### src/rtl/fifo_pkg.sv
// Shared defaults and pointer-sizing helper for the single-clock FIFO.
package fifo_pkg;

    localparam int DEFAULT_WIDTH  = 16;
    localparam int DEFAULT_LENGTH = 8;

    // One extra pointer bit distinguishes a full buffer from an empty one.
    function automatic int ptr_width(input int length);
        return $clog2(length) + 1;
    endfunction

endpackage

### src/rtl/fifo_mem.sv
// LENGTH x WIDTH register array with one synchronous write port and a
// registered read port that holds its value between accepted reads.
module fifo_mem
    import fifo_pkg::*;
#(
    parameter int WIDTH  = DEFAULT_WIDTH,
    parameter int LENGTH = DEFAULT_LENGTH,
    parameter int ADDR_W = $clog2(LENGTH)
) (
    input  logic              clk,
    input  logic              reset_n,
    input  logic              write_en,
    input  logic [ADDR_W-1:0] write_addr,
    input  logic [WIDTH-1:0]  write_data,
    input  logic              read_en,
    input  logic [ADDR_W-1:0] read_addr,
    output logic [WIDTH-1:0]  read_data
);

    logic [WIDTH-1:0] mem [LENGTH];

    // Storage is never cleared; the pointers alone decide what is valid.
    always_ff @(posedge clk) begin
        if (write_en) begin
            mem[write_addr] <= write_data;
        end
    end

    // Reading the same slot that is being written returns the old word.
    always_ff @(posedge clk or negedge reset_n) begin
        if (!reset_n) begin
            read_data <= '0;
        end else if (read_en) begin
            read_data <= mem[read_addr];
        end
    end

endmodule

### src/rtl/fifo.sv
// Synchronous single-clock FIFO: pointer bookkeeping, accept logic and
// full/empty decode around a fifo_mem storage array.
module fifo
    import fifo_pkg::*;
#(
    parameter int WIDTH  = DEFAULT_WIDTH,
    parameter int LENGTH = DEFAULT_LENGTH
) (
    input  logic             clk,
    input  logic             reset_n,
    input  logic             write_en,
    input  logic             read_en,
    input  logic [WIDTH-1:0] data_in,
    output logic             full,
    output logic             empty,
    output logic [WIDTH-1:0] data_out
);

    localparam int ADDR_W = $clog2(LENGTH);
    localparam int PTR_W  = ptr_width(LENGTH);

    logic [PTR_W-1:0] wr_ptr;
    logic [PTR_W-1:0] rd_ptr;
    logic             read_ok;
    logic             write_ok;

    // Flags come straight from the pointer registers; the wrap bit separates full from empty.
    always_comb begin
        empty    = (wr_ptr == rd_ptr);
        full     = (wr_ptr[PTR_W-1] != rd_ptr[PTR_W-1]) &&
                   (wr_ptr[ADDR_W-1:0] == rd_ptr[ADDR_W-1:0]);
        read_ok  = read_en && !empty;
        write_ok = write_en && (!full || read_ok);
    end

    always_ff @(posedge clk or negedge reset_n) begin
        if (!reset_n) begin
            wr_ptr <= '0;
            rd_ptr <= '0;
        end else begin
            if (write_ok) begin
                wr_ptr <= wr_ptr + 1'b1;
            end
            if (read_ok) begin
                rd_ptr <= rd_ptr + 1'b1;
            end
        end
    end

    fifo_mem #(
        .WIDTH  (WIDTH),
        .LENGTH (LENGTH),
        .ADDR_W (ADDR_W)
    ) u_mem (
        .clk        (clk),
        .reset_n    (reset_n),
        .write_en   (write_ok),
        .write_addr (wr_ptr[ADDR_W-1:0]),
        .write_data (data_in),
        .read_en    (read_ok),
        .read_addr  (rd_ptr[ADDR_W-1:0]),
        .read_data  (data_out)
    );

endmodule

### config.mk
export PLATFORM = asap7
export DESIGN_NAME = fifo
export DESIGN_NICKNAME = d
export VERILOG_FILES = /design/src/rtl/fifo_pkg.sv /design/src/rtl/fifo_mem.sv /design/src/rtl/fifo.sv
export SDC_FILE = /design/constraint.sdc
export NUM_CORES = 1
export LEC_CHECK = 0
export ABC_CLOCK_PERIOD_IN_PS = 210
export BUFFER_PORTS_ARGS = -buffer_cell BUFx2_ASAP7_75t_R
export CAP_MARGIN = 20
export CORE_MARGIN = 1.2
export CORE_UTILIZATION = 40
export CORNER = BC
export CTS_BUF_LIST = BUFx2_ASAP7_75t_R
export DETAILED_ROUTE_END_ITERATION = 16
export PLACE_DENSITY_LB_ADDON = 0.15
export SLEW_MARGIN = 5
export SYNTH_ARGS = -nofsm -noshare
export SYNTH_HDL_FRONTEND = slang
export SYNTH_SLANG_ARGS = --single-unit
### constraint.sdc
# times in ps, capacitances in fF
create_clock -name clk -period 210 [get_ports clk]
set_input_delay 0 -clock clk [delete_from_list [all_inputs] [get_ports clk]]
set_output_delay 0 -clock clk [all_outputs]
set_load 0.5 [all_outputs]
==> Word level (Yosys, flattened, before mapping) <==
Memories as Yosys holds them, arrays and structs flattened. A register that Yosys moved wholly into a read port is not among the register bits.
Cells that the tools add are included.
{ "totals": {"ramBits": 128, "output_inout_bits": 18, "reg_bits": 8, "mem_count": 1, "wordCells": 17, "inputBits": 20, "romBits": 0, "latch_bits": 0} }
{ "op_classes": {"magnitude_cmp": 0, "n_shift": 0, "multipliers": 0, "reduce_logical": 7, "eq_ne": 3, "div_mod_pow": 0, "addsub": 2, "bitwise": 0, "n_mux": 2} }
{ "memory_table": {"columns": ["name", "depth", "width", "read_ports", "rd_ports_with_merged_regs", "wr", "line_no", "rtl"], "rows": [
  ["u_mem.mem", 8, 16, 1, 1, 1, "fifo_mem.sv:20", "logic [WIDTH-1:0] mem [LENGTH];"]
]} }
{ "op_table": {"columns": ["cell", "count"], "rows": [
  ["4-bit by 1-bit adder with 4-bit output (second input constant)", 2],
  ["4-bit equality test", 1],
  ["3-bit equality test", 1],
  ["1-bit logical AND", 3],
  ["1-bit zero test", 3],
  ["1-bit two-way mux", 2],
  ["1-bit logical OR", 1],
  ["1-bit != test", 1]
]} }

==> Logic depth before layout (Yosys ltp) <==
Gate-level depths: netlist of the first run.
{ "depth": {"depth_word": 7, "mapped_depth": 7, "depth_no_buf": 4} }

==> Modules after synthesis <==
Synthesis of the first run repeated with hierarchy kept, for this count alone.
{ "hier_totals": {"cells_unflattened": 715, "area_unflattened_um2": 101.316} }
{ "modules_own_cells": {"columns": ["mod", "cells_each", "area_each_um2", "seq_area_each_um2", "n_inst"], "rows": [
  ["fifo_mem", 671, 94.391, 43.390, 1],
  ["fifo", 44, 6.926, 3.033, 1]
]} }

==> Least setup slack after synthesis of the first run <==
No wires, ideal clock.
{ "synth_timing": {"path_type": "flip-flop to flip-flop", "start": "register wr_ptr[0]", "end": "memory u_mem.mem[0][10] (netlist bit)", "arrival_ps": 177.6, "path_buffers": 3, "path_stages_with_launch": 8, "slack_ps": 17.2, "required_ps": 194.9, "setup_time_ps": 15.1, "period_less_slack_ps": 192.8, "path_cell_list": "DFFASRHQNx1 BUFx6f XOR2x2 OR5x1 BUFx3 NAND2x2 BUFx6f AO21x1"} }
{ "synth_between": {"elab_chain_cells": 7, "elab_cells_between_ends": 10, "classes_between": "eq/ne: 2; mux: 2; reduce/logical: 6"} }
{ "synth_lines": {"columns": ["element", "line_no", "rtl"], "rows": [
  ["from (decl)", "fifo.sv:22", "logic [PTR_W-1:0] wr_ptr;"],
  ["from (signal assigned)", "fifo.sv:42", "wr_ptr <= wr_ptr + 1'b1;"],
  ["4-bit equality test or 3-bit equality test (tied branches)", "fifo.sv:29, fifo.sv:31", null],
  ["1-bit zero test or 1-bit logical AND (tied branches)", "fifo.sv:32, fifo.sv:30", null],
  ["1-bit logical AND or 1-bit zero test (tied branches)", "fifo.sv:32, fifo.sv:33", null],
  ["1-bit logical OR", "fifo.sv:33", "write_ok = write_en && (!full || read_ok);"],
  ["1-bit logical AND", "fifo.sv:33", null],
  ["1-bit two-way mux", "fifo_mem.sv:24", "if (write_en) begin"],
  ["1-bit two-way mux (implied by the code)", "fifo_mem.sv:25", "mem[write_addr] <= write_data;"],
  ["to (decl)", "fifo_mem.sv:20", null]
]} }
Parallel ways exist; a longest one is shown, timed or not.

==> Worst setup path in the final report of the first run <==
{ "layout_timing": {"start": "register wr_ptr[0]", "end": "memory u_mem.mem[3][14] (netlist bit)"} }
Same word-level chain as after synthesis.

==> results of run 1 <==
-- sequential cells by signal, summed over array words and instances, names as in the netlist --
| signal | count |
|---|---|
| u_mem.mem | 128 |
| u_mem.read_data | 16 |
| rd_ptr | 4 |
| wr_ptr | 4 |
-- stage by stage --
stage          worst slack (ps)  area [µm²]  instances  power, mW
2_1_floorplan              17.2         112        908       5.15
3_3_place_gp              -2.23         116       1026       5.55
3_5_place_dp              -3.88         116       1026       5.56
4_1_cts                   -5.57         126       1145       6.27
5_1_grt                   -9.42         129       1168       6.60
6_report                  -1.02         129       1168       6.38
-- power groups by stage --
stage               clock [mW]  sequential (mW)  combinational, mW
floorplan                    0             2.40               2.75
detailed placement           0             2.44               3.12
global placement             0             2.44               3.11
CTS                      0.649             2.37               3.25
finish                   0.646             2.37               3.36
global route             0.681             2.41               3.51
-- synth_stat cells (all sizes together) --
cell       count
OA21         128
OR4            4
AO21          81
AND4           5
AND3          33
OR3          100
DFFASRHQN     24
XOR2           4
XNOR2         11
INV          152
NAND2         69
OA211         32
DFFHQN       128
AND2           3
OA31          16
TIEHI          1
AND5           1
NOR2           9
OR5            1
BUF           83
-- per-layer routing --
metal	up-vias	share of wire, %
M7	-	0
M6	0	0
M5	0	1.5
M4	42	7.6
M3	368	50
M2	4463	41
M1	3161	-
-- logic make-up after synthesis --
group | after synthesis | share of synthesized area [%]
AO/OA/AOI/OAI | 257 | 24.7
XOR/XNOR | 15 | 2.21
buffers and inverters | 235 | 12.5
flip-flops | 152 | 41.9
other | 1 | 0.0395
AND/OR/NAND/NOR | 225 | 18.6
-- worst min-delay path: stages --
cell	delay, ps
BUFx2	10
BUFx2	12
BUFx2	12
BUFx2	19
AND3x1	13
AO21x1	12
-- cell type report --
cell class	count	share of cell area, %
multi-input cells	499	39.4
flip-flops and latches	152	36.0
repair buffers	187	13.5
inverters	152	5.17
well taps	122	2.76
clock inverters	15	1.47
clock buffers	17	0.961
tie cells	24	0.814
-- layout by cell type (no fill, tap or decap), drive strengths merged --
master       n
OA31        16
AND5         1
BUF        204
DFFASRHQN   24
DFFHQN     128
AND2         3
TIEHI       24
OR4          4
XNOR2       11
NOR2        11
OR3        100
CKINVDC      2
OA21       128
INV        165
AND4         5
AO21        81
OR5          1
NAND2       69
AND3        33
OA211       32
XOR2         4
-- worst min path at each step --
| stage | to | slack, ps | depth (start not counted) |
|---|---|---|---|
| final | u_mem.mem[4][7] | 3 | 6 |
| after global routing | u_mem.mem[4][7] | 0.1 | 6 |
| after CTS | u_mem.mem[0][8] | 0.1 | 6 |
| after detailed placement | u_mem.read_data[15] | 17 | 1 |
| after global placement | rd_ptr[2] | 17 | 1 |
| after floorplan | rd_ptr[0] | -17 | 0 |
-- what timing repair did --
| action | CTS | global route |
|---|---|---|
| endpoints found under the hold margin | 166 | 5 |
| hold buffers | 75 | 3 |
| pin swaps | 3 | 33 |
| setup buffers | 9 | 16 |
| resized for setup | 3 | 22 |
| gates cloned | 3 | 4 |
| setup endpoints to repair | 65 | 123 |
==> flow_metrics.py, run 1 <==
metrics = {
    "detailed_routing": {
        "drt_iter0_drc": 127,
        "dr.pass1.iters": 4,
        "wl_m3_um": 1340,
        "wl_per_cell_um": 2.31,
        "wl_m2_um": 1120,
        "wirelength_um": 2700,
        "drc_errors": 0,
        "vias": 8034,
        "ant_nets": 0,
        "viasPerCell": 6.88,
        "wl_m4_um": 204,
    },
    "clocking": {
        "root_buffer": "BUFx2",
        "cts_max_path_buffers": 2,
        "cts_inserted_buffers": 17,
        "clk_pin_slew_ps": 35,
        "clk_latency_ps": 64,
        "htree_levels": 4,
        "numClockSinks": 152,
        "cts_tree": "done",
    },
    "power_and_ir_drop": {
        "p_seq_share_pct": 37.2,
        "vdd_ir_drop_max_mv": 18.9,
        "p_int_mw": 4.11,
        "p_clk_share_pct": 10.1,
        "switchingPower_mw": 2.27,
        "sw_frac_of_total_pct": 35.5,
        "power_density_nw_per_um2": 49400,
        "p_leak_nw": 78.3,
        "p_comb_share_pct": 52.7,
    },
    "placed_design": {
        "place_congestion": 0.554,
        "io_buffers": 37,
        "dp_hpwl_um": 1630,
    },
    "floorplanning": {
        "die_area_um2": 363,
        "die_y_um": 19.0,
        "io_pins": 38,
        "rows": 61,
        "start_util_pct": 40.6,
        "dieWidth_um": 19.0,
        "core_area_um2": 273,
    },
    "critical_path": {
        "required_ps": 264,
        "setup.worst_path.start": "wr_ptr[0]",
        "critPathArrivalTime_ps": 265,
        "regToRegEndpoint": "u_mem.mem[3][14]",
        "startpoint_type": "flop",
        "r2r_cells": 8,
        "critical_path_peak_fanout": 5,
        "rrSetupSlack_ps": -1,
        "slowest_delay_ps": 51,
        "crit_slowest_cell": "DFFASRHQNx1",
        "crit_type": "reg -> reg",
        "r2r-start": "wr_ptr[0]",
        "cpMostUsedCell": "BUFx6f",
        "path_delay_family": "buffers and inverters",
        "path_cells": "BUFx3 > XNOR2x1 > AND5x2 > BUFx6f > BUFx6f > NOR2x2 > BUFx6f > OA21x2",
        "crit_path_end_kind": "flop",
        "endpoint": "u_mem.mem[3][14]",
        "path_depth": 8,
        "critPathBufInv": 4,
    },
    "global_route": {
        "gr-total-overflow": 0,
        "use_m4_pct": 1.93,
        "grt_pass1_vias": 7191,
        "grt.m2_usage_pct": 21.2,
        "track_usage_pct": 8.89,
        "m3_usage_pct": 18.4,
        "grt_max_degree": 58,
        "grt_pass1_wl_um": 4000,
        "grt_busiest_layer": "M2",
    },
    "min_path": {
        "hold_path.class": "in -> reg",
        "hp-start": "data_in[7]",
    },
    "sta": {
        "fin_ws_ps": -1.02,
        "max_freq_mhz": 4740,
        "skew_ps": 6.03,
        "rsz0062_at_grt": "yes",
        "hold_viol": 0,
        "whs_ps": 2.96,
        "maxSlewViolCount": 0,
        "maxSlewHeadroom_pct": 72.5,
        "worst_pin_slew_ps": 87.9,
        "fin_setup_tns_ps": -2.17,
        "setup_violations": 6,
        "period_share_pct": 100,
        "finalCriticalPeriod_ps": 211,
    },
    "logic_synthesis": {
        "synth_cells": 885,
        "synth_top_cell_by_area": "DFFHQNx1",
        "synth_warnings": 1,
        "synth_area_leaders": "DFFHQNx1 34%, OA21x2 12%, DFFASRHQNx1 8.2%",
        "avgSynthCellArea_um2": 0.125,
        "synth.distinct_cells": 26,
        "synth-seq-cells": 152,
        "synth.top_cell.area_share_pct": 33.7,
        "ys_seq_area_share_pct": 41.9,
        "syn-cell-area_um2": 111,
    },
    "cells_and_area": {
        "multiInputGateArea_um2": 50.8,
        "n_fill_cell": 1458,
        "drive_above_1_share_pct": 40.7,
        "final_core_util_pct": 47.2,
        "insertedDiodeCount": 0,
        "nNetsFinal": 1053,
        "seq_area_um2": 46.4,
        "area_delta_synth_final_pct": 16.4,
    },
    "status": {
        "outcome": "finished, violations left",
        "violations": "negative setup slack",
    },
    "run": {
        "cap_violations": 0,
    },
}
Power figures use the tool's default switching activity.
==> run 2: changes to the inputs <==
REMOVE_ABC_BUFFERS = 1   (was not set)
==> flow_metrics.py, run 2 (synthesis gave the netlist of run 1 again) <==
metrics = {
    "clocking": {
        "numClockSinks": 152,
        "htree_levels": 4,
        "clk_pin_slew_ps": 32,
        "cts_tree": "done",
        "clk_latency_ps": 65,
        "cts_max_path_buffers": 2,
        "root_buffer": "BUFx2",
        "cts_inserted_buffers": 17,
    },
    "cells_and_area": {
        "final_core_util_pct": 47.4,
        "final_area_um2": 129,
        "largest_reg_flops": 128,
        "drive_above_1_share_pct": 41.1,
        "final_cell_mix": "151 x INVx1, 135 x BUFx2, 128 x OA21x2, 128 x DFFHQNx1, 100 x OR3x1",
        "top_register": "u_mem.mem",
        "nNetsFinal": 1062,
        "area_delta_synth_final_pct": 16.8,
        "largest_registers": "u_mem.mem (128), u_mem.read_data (16)",
        "insertedDiodeCount": 0,
        "n_fill_cell": 1477,
        "layout.cells.most_common": "INVx1",
    },
    "sta": {
        "skew_ps": 6.81,
        "rsz0062_at_grt": "yes",
        "maxSlewHeadroom_pct": 70.2,
        "whs_ps": 3.88,
        "hold_viol": 0,
        "maxSlewViolCount": 0,
        "fin_ws_ps": 2.04,
        "period_share_pct": 99.0,
        "worst_pin_slew_ps": 95.3,
        "finalCriticalPeriod_ps": 208,
        "max_freq_mhz": 4810,
        "setup_violations": 0,
    },
    "min_path": {
        "hold_path.class": "in -> reg",
    },
    "floorplanning": {
        "die_y_um": 19.0,
        "start_util_pct": 40.6,
        "dieWidth_um": 19.0,
        "rows": 61,
        "io_pins": 38,
        "core_area_um2": 273,
        "die_area_um2": 363,
    },
    "critical_path": {
        "critPathArrivalTime_ps": 257,
        "cpMostUsedCell": "BUFx3",
        "path_cells": "BUFx3 > BUFx3 > BUFx6f > NAND2x1 > OA211x2 > AO21x1 > OA31x2",
        "crit_path_end_kind": "flop",
        "required_ps": 259,
        "slowest_delay_ps": 49,
        "crit_slowest_cell": "DFFASRHQNx1",
        "startpoint_type": "flop",
        "critical_path_peak_fanout": 32,
        "crit_type": "reg -> reg",
    },
    "detailed_routing": {
        "wl_per_cell_um": 2.28,
        "vias": 8210,
        "ant_nets": 0,
        "viasPerCell": 6.98,
        "dr.pass1.iters": 5,
        "wirelength_um": 2680,
        "drt_iter0_drc": 150,
        "drc_errors": 0,
    },
    "power_and_ir_drop": {
        "switchingPower_mw": 2.25,
        "p_leak_nw": 78.6,
        "p_clk_share_pct": 10.2,
        "sw_frac_of_total_pct": 35.4,
        "p_comb_share_pct": 52.5,
        "p_seq_share_pct": 37.3,
        "power_density_nw_per_um2": 49200,
        "p_int_mw": 4.11,
        "total_power_mw": 6.36,
        "vdd_ir_drop_max_mv": 19.3,
    },
    "placed_design": {
        "io_buffers": 37,
        "place_area_um2": 116,
        "place_congestion": 0.541,
        "dp_hpwl_um": 1590,
        "dp_slack_ps": -6.68,
    },
    "global_route": {
        "grt_max_degree": 49,
        "gr-total-overflow": 0,
        "grt_pass1_vias": 6874,
        "grt_pass1_wl_um": 3920,
        "track_usage_pct": 8.81,
    },
    "run": {
        "cap_violations": 0,
    },
    "status": {
        "outcome": "completed",
    },
}
[run 2: cell count changes in the layout (fill, tap and decap cells not counted), moves of 4 or more]
cell / before / now
BUFx3: 37 / 51
BUFx2: 131 / 135
INVx3: 5 / 1
BUFx6f: 32 / 26
[run 2: worst paths after layout]
| kind | startpoint | end | slack, ps | cells after the start |
|---|---|---|---|---|
| setup reg to reg | rd_ptr[0] | u_mem.read_data[5] | 2 | 7 |
| setup / recovery | rd_ptr[0] | u_mem.read_data[5] | 2 | 7 |
| hold / removal | data_in[0] | u_mem.mem[0][0] | 4 | 6 |
| max in group asynchronous | reset_n | u_mem.read_data[5] | 166 | 7 |
| min in group asynchronous | reset_n | u_mem.read_data[9] | 9 | 7 |
| hold reg to reg | u_mem.mem[1][7] | u_mem.mem[1][7] | 47 | 2 |
[run 2: through the flow]
stage / setup TNS, ps / cells
floorplan: -62168 / 825
global placement: -333 / 1028
detailed placement: -391 / 1028
CTS: -1.58 / 1165
global route: -5.91 / 1177
finish: 0 / 1177
[run 2: repair_timing]
item / in CTS / in global routing
gates resized for setup: 3 / 1
endpoints found under the hold margin: 174 / 3
setup endpoints to repair: 103 / 82
pin swaps: 7 / 3
hold buffers: 80 / 2
setup buffers: 25 / 8
cloned: 0 / 2
[run 2: power groups by stage]
stage / Combinational, mW / Clock, mW / Sequential (mW)
after detailed placement: 3.11 / 0 / 2.44
after global placement: 3.11 / 0 / 2.44
after CTS: 3.28 / 0.653 / 2.37
final: 3.34 / 0.651 / 2.37
after global routing: 3.49 / 0.685 / 2.40
after floorplan: 2.26 / 0 / 2.51
[run 2: metal layers]
layer  wire length, µm  GRT usage (%)
M6                   0              0
M3                1280           17.5
M7                   0              0
M4                 164           1.51
M5                  42           1.73
M2                1190           22.1
[run 2: worst max-delay path, delay by kind of cell (launching register included)]
kind	cells	cell delay, ps
buf+inv	3	60
compound gates	3	54
flops	1	49
simple gates	1	17
[run 2: layout make-up]
class	count	area (µm²)	area share (%)
clock buffer	17	1.24	0.958
clock inverter	15	2.13	1.64
timing repair buffer	198	17.9	13.9
tap	122	3.56	2.75
sequential	152	46.4	35.9
multi-input combinational	497	50.4	39.0
inverter	152	6.66	5.15
tie	24	1.05	0.811
